--- src/rtl/flag_event_packer.sv ---
// Stamps clkB-domain event pulses with a timestamp and sequence number, buffers
// them and streams them as 32-bit words into the Xillybus write FIFO.
module flag_event_packer #(
  parameter int DEPTH = 16
) (
  input  logic                     clkB,
  input  logic                     rstB_n,
  input  logic                     FlagIn_clkB,
  input  logic                     clear,
  input  logic                     user_w_mydevice_full,
  output logic                     user_w_mydevice_wren,
  output logic [31:0]              user_w_mydevice_data,
  output logic [15:0]              drop_count,
  output logic [$clog2(DEPTH):0]   fifo_level
);

  localparam int AW = $clog2(DEPTH);
  localparam logic [AW:0] PTR_ONE = 1;

  logic [23:0] ts_q, ts_d;
  logic [6:0]  seq_q, seq_d;
  logic        lost_q, lost_d;
  logic [15:0] drop_q, drop_d;
  logic [AW:0] wr_ptr_q, wr_ptr_d;
  logic [AW:0] rd_ptr_q, rd_ptr_d;
  logic [31:0] mem_q [DEPTH];

  logic buf_empty;
  logic buf_full;
  logic pop;
  logic push;
  logic drop;

  always_comb begin
    buf_empty            = (wr_ptr_q == rd_ptr_q);
    buf_full             = (wr_ptr_q[AW] != rd_ptr_q[AW]) &&
                           (wr_ptr_q[AW-1:0] == rd_ptr_q[AW-1:0]);
    user_w_mydevice_wren = !buf_empty && !user_w_mydevice_full;
    // A same-cycle pop frees a slot, so a full buffer can still accept the push.
    pop                  = user_w_mydevice_wren && !clear;
    push                 = FlagIn_clkB && !clear && (!buf_full || pop);
    drop                 = FlagIn_clkB && !clear && !push;
  end

  always_comb begin
    ts_d     = ts_q;
    seq_d    = seq_q;
    lost_d   = lost_q;
    drop_d   = drop_q;
    wr_ptr_d = wr_ptr_q;
    rd_ptr_d = rd_ptr_q;
    if (clear) begin
      ts_d     = '0;
      seq_d    = '0;
      lost_d   = 1'b0;
      drop_d   = '0;
      wr_ptr_d = '0;
      rd_ptr_d = '0;
    end else begin
      ts_d = ts_q + 24'd1;
      if (push) begin
        wr_ptr_d = wr_ptr_q + PTR_ONE;
        seq_d    = seq_q + 7'd1;
        lost_d   = 1'b0;
      end
      if (drop) begin
        lost_d = 1'b1;
        if (drop_q != 16'hFFFF) begin
          drop_d = drop_q + 16'd1;
        end
      end
      if (pop) begin
        rd_ptr_d = rd_ptr_q + PTR_ONE;
      end
    end
  end

  always_ff @(posedge clkB or negedge rstB_n) begin
    if (!rstB_n) begin
      ts_q     <= '0;
      seq_q    <= '0;
      lost_q   <= 1'b0;
      drop_q   <= '0;
      wr_ptr_q <= '0;
      rd_ptr_q <= '0;
    end else begin
      ts_q     <= ts_d;
      seq_q    <= seq_d;
      lost_q   <= lost_d;
      drop_q   <= drop_d;
      wr_ptr_q <= wr_ptr_d;
      rd_ptr_q <= rd_ptr_d;
    end
  end

  // Storage needs no reset; contents are only visible once the pointers say so.
  always_ff @(posedge clkB) begin
    if (push) begin
      mem_q[wr_ptr_q[AW-1:0]] <= {lost_q, seq_q, ts_q};
    end
  end

  always_comb begin
    user_w_mydevice_data = mem_q[rd_ptr_q[AW-1:0]];
    drop_count           = drop_q;
    fifo_level           = wr_ptr_q - rd_ptr_q;
  end

endmodule
--- config.mk ---
export PLATFORM = ihp-sg13g2
export DESIGN_NAME = flag_event_packer
export DESIGN_NICKNAME = d
export VERILOG_FILES = /design/src/rtl/flag_event_packer.sv
export SDC_FILE = /design/constraint.sdc
export NUM_CORES = 1
export LEC_CHECK = 0
export CAP_MARGIN = 0
export CORE_MARGIN = 20
export CORE_UTILIZATION = 40
export DETAILED_ROUTE_END_ITERATION = 7
export DONT_BUFFER_PORTS = 1
export SYNTH_ARGS = -nofsm -noshare
export SYNTH_HDL_FRONTEND = slang
export SYNTH_SLANG_ARGS = --single-unit
export TNS_END_PERCENT = 50
--- constraint.sdc ---
create_clock -name clkB -period 2.4 [get_ports clkB]
set_input_delay 0.72 -clock clkB [delete_from_list [all_inputs] [get_ports clkB]]
set_output_delay 0.72 -clock clkB [all_outputs]
set_load 0.01 [all_outputs]
== Word-level counts from Yosys, hierarchy flattened ==
Memory sizes are Yosys's and may differ from the RTL's.
Index checks and enable logic that the tools add are counted.
Operators by class
  equal/unequal tests: 4
  reductions and logical operators: 18
  muxes and demuxes: 15
  add/sub/neg operators: 6
Operator list (number)
  $mux W16: 3
  $add A24 B1 Y24 const B: 1
  $mux W24: 1
  $mux W5: 4
  $add A16 B1 Y16 const B: 1
  $ne A16 B16 Y1 const B: 1
  $mux W7: 2
  $add A5 B1 Y5 const B: 2
  $reduce_bool A2 Y1: 4
  $add A7 B1 Y7 const B: 1
  $logic_and A1 B1 Y1: 6
  $eq A5 B5 Y1: 1
  $logic_not A1 Y1: 5
  $mux W1: 5
  $sub A5 B5 Y5: 1
  $eq A4 B4 Y1: 1
  $reduce_bool A3 Y1: 1
  $reduce_and A2 Y1: 1
  $logic_or A1 B1 Y1: 1
  $ne A1 B1 Y1: 1
Storage, ports and cells
  logic and storage cells: 50
  output and inout port bits: 54
  input bits: 5
  register bits after elaboration: 58
  memories: 1
  RAM bits: 512
Memories
  mem_q: words 16, width 32, rd ports 1, clocked after memory_dff 0, write ports 1, line 26  | logic [31:0] mem_q [DEPTH];

== Longest topological paths before layout ==
  depth after elaboration: 10
  depth in mapped cells: 10
  depth with buffers taken out: 6

== Worst setup path before layout ==
OpenSTA, ideal clock, no wires.
  kind: register to output
  from: register rd_ptr_q[0]
  to: output user_w_mydevice_data[10]
  data arrival time: 1.252 ns
  setup slack: 0.428 ns
  cell stages (with the launch flop): 6
  data required time: 1.680 ns
  buffers on the path: 3
  cells stage by stage: dfrbpq_1 > buf_2 > buf_2 > buf_1 > mux4_1 > mux4_1
On the way
  cells in the longest elaborated chain, start to end: 1
Ends and longest elaborated chain
  start, declared: line 25  | logic [AW:0] rd_ptr_q, rd_ptr_d;
  start signal, assigned: line 92  | rd_ptr_q <= rd_ptr_d;
  $mem_v2 Z16 W32
  end, declared: line 12  | output logic [31:0] user_w_mydevice_data,
Every way passes these cells.

== Worst setup path in the final report ==
  from: register rd_ptr_q[1]
  to: output user_w_mydevice_data[26]
Same word-level chain as after synthesis.

==> metrics.cfg <==
[layout]
syn2layout_area_growth_pct=15.4
seq_area_mm2=0.0279
nets=2491
num_antenna_cells=0
multi_input_area_mm2=0.0181
nFillCells=6434
instances_no_fill=2493
drive_above_1_share=0.0846

[routing]
wirelength_um=89600
drtIter0Drc=621
vias_per_cell=6.21
drc=0
avgRoutedWirePerCell_um=35.9
num_vias=15500
drtPass1Iterations=4
ant_nets=0

[synth]
synth-seq-cells=570
synth_area_leaders=dfrbpq_1 (57%), mux2_1 (17%), mux4_1 (11%)
synth_top_cell_by_area=dfrbpq_1
synth_seq_area_share=0.570
yosysWarnings=1
synth_cell_type_count=35
synth_cells=1830
synth_area_per_cell_um2=26.8
synth_top_area_share=0.570
post_synth_instance_area_mm2=0.0490

[floorplan]
die_y_um=390
initial_core_util=0.407
die_area_mm2=0.152
core.rowCount=91
coreArea_mm2=0.120
taps=0
die_x_um=390
pin_count=59

[critical_path]
endpoint=user_w_mydevice_data[26]
cp-start-kind=flip-flop
r2r_start=rd_ptr_q[0]
timing.rr.end=mem_q[15][3]
crit_arrival_ns=1.56
r2r_cells=10
cp-end-kind=output pin
crit_required_ns=1.68
worst_path_max_delay_cell=mux4_1
path_max_fanout=8
rrSetupSlack_ns=0.18
setup.worst_path.start=rd_ptr_q[1]
slowest_delay_ns=0.28
crit_type=reg2out
crit_chain=buf_2 > buf_2 > mux4_1 > mux4_1

[clock_tree]
cts_tree=done
cts_max_path_buffers=3
cts_hold_buf=0
clkTransAtPathRegs_ns=0.02
clk_latency_ns=0.34
cts-buffers-inserted=89
cts_num_sinks=570
cts_root_buf=buf_16
htreeDepth=4

[grt]
antenna_found_initial=0
grt_usage=0.0760
grt_pass1_wl_um=133000
grt_overflow=0
grt_max_degree=63
grt_pass1_vias=16800

[power]
peakVddDrop_uv=25700
pwr_density_cell_mw_per_mm2=418
leakagePower_nw=4370

[sta]
setup_tns_ns=0
finalCritPeriodShare=0.948
slew_viol_final=0
final-setup-viol-count=0
slew_headroom=0.784
clock_skew_ns=0.00851
finalWorstSetupSlack_ns=0.125
hold_violations=0
fmax_mhz=439
drv_fanout=1
worst_pin_slew_ns=0.543
min_period_ns=2.28

[status]
violations=fanout limit
status=complete, but fails checks

[placed_design]
place_inst=2388
numPortBuffers=0
dp_hpwl_um=64900
dp_slack_ns=0.169
gp_congestion=0.491

[worst_hold_path]
min_path_cells=2
hp-class=reg2reg

[job]
drv_cap=0

-- cell usage after synthesis (all sizes together) --
| library cell | number |
|---|---|
| nand3 | 28 |
| nand4 | 12 |
| tiehi | 1 |
| a22oi | 6 |
| nor3 | 15 |
| or4 | 1 |
| or2 | 3 |
| nor2 | 60 |
| mux2 | 460 |
| nor2b | 10 |
| nand2b | 10 |
| nand3b | 4 |
| xnor2 | 30 |
| and2 | 7 |
| o21ai | 86 |
| nand2 | 99 |
| and4 | 9 |
| a221oi | 3 |
| buf | 207 |
| inv | 16 |
| dfrbpq | 570 |
| and3 | 2 |
| nor4 | 5 |
| mux4 | 147 |
| xor2 | 26 |
| a21oi | 13 |
-- area by class of cell --
| class | instances | area share |
|---|---|---|
| multi-input cells | 1036 | 0.320 |
| inverters | 16 | 0.00154 |
| flip-flops and latches | 570 | 0.494 |
| tie cells | 512 | 0.0657 |
| repair buffers | 261 | 0.0404 |
| clock buffers | 98 | 0.0786 |
-- metrics by stage --
step           instance area [µm²]   util  total power [mW]  hold WS (ns)
5_1_grt                      56500  0.470              24.1         0.298
4_1_cts                      56500  0.470              23.7         0.282
3_3_place_gp                 51900  0.432              14.8         0.271
6_report                     56500  0.470              23.6         0.279
3_5_place_dp                 51900  0.432              14.8         0.275
2_1_floorplan                52700      -              14.5         0.262
-- worst min-delay path by stage --
| stage | from | to |
|---|---|---|
| global placement | mem_q[9][21] | mem_q[9][21] |
| global route | mem_q[9][21] | mem_q[9][21] |
| finish | mem_q[10][21] | mem_q[10][21] |
| floorplan | mem_q[10][16] | mem_q[10][16] |
| CTS | mem_q[10][21] | mem_q[10][21] |
| detailed placement | mem_q[2][15] | mem_q[2][15] |
-- state kept, by name (all words and copies together) (netlist names) --
register,cells
drop_count,16
seq_q,7
wr_ptr_q,5
mem_q,512
ts_q,24
lost_q,1
rd_ptr_q,5
-- cell families after synthesis --
group	after synthesis	share of synthesized area
simple gates	265	0.0465
mux	607	0.285
buf+inv	223	0.0612
compound gates	108	0.0207
other cells	1	0.000148
flops	570	0.570
xor+xnor	56	0.0166
-- power breakdown --
part	switching [mW]	internal (mW)
Clock	2.94	5.92
Combinational	0.627	1.01
Sequential	0.0642	13.0
-- layer usage --
metal | share of wire | wire length [µm] | up-vias | global-route usage
Metal1 | - | - | 8002 | -
Metal2 | 0.52 | 46900 | 7257 | 0.181
Metal3 | 0.45 | 40700 | 202 | 0.126
Metal4 | 0.022 | 2000 | 9 | 0.00156
Metal5 | 0.00032 | 29 | - | 0
-- critical path: cells and delay by family, from the launching register on --
| kind | cells | cell delay [ns] |
|---|---|---|
| buffers and inverters | 2 | 0.42 |
| flip-flops | 1 | 0.25 |
| multiplexers | 2 | 0.55 |
-- placed cells by master (no fill, tap or decap), types with 4 or more instances in the layout --
master	count
a21oi_1	9
a21oi_2	4
a22oi_1	6
and2_1	7
and4_1	9
buf_1	167
buf_16	98
buf_2	64
buf_4	24
buf_8	6
dfrbpq_1	567
inv_1	16
mux2_1	460
mux4_1	147
nand2_1	99
nand2b_1	9
nand3_1	28
nand3b_1	4
nand4_1	12
nor2_1	57
nor2b_1	7
nor3_1	12
o21ai_1	86
tiehi	512
xnor2_1	30
xor2_1	26
-- what timing repair did --
item	in CTS	in global routing
setup buffers	1	6
cloned	0	0
resized for setup	26	12
setup endpoints to repair	29	9
pin swaps	1	2
Power figures use the tool's default switching activity.
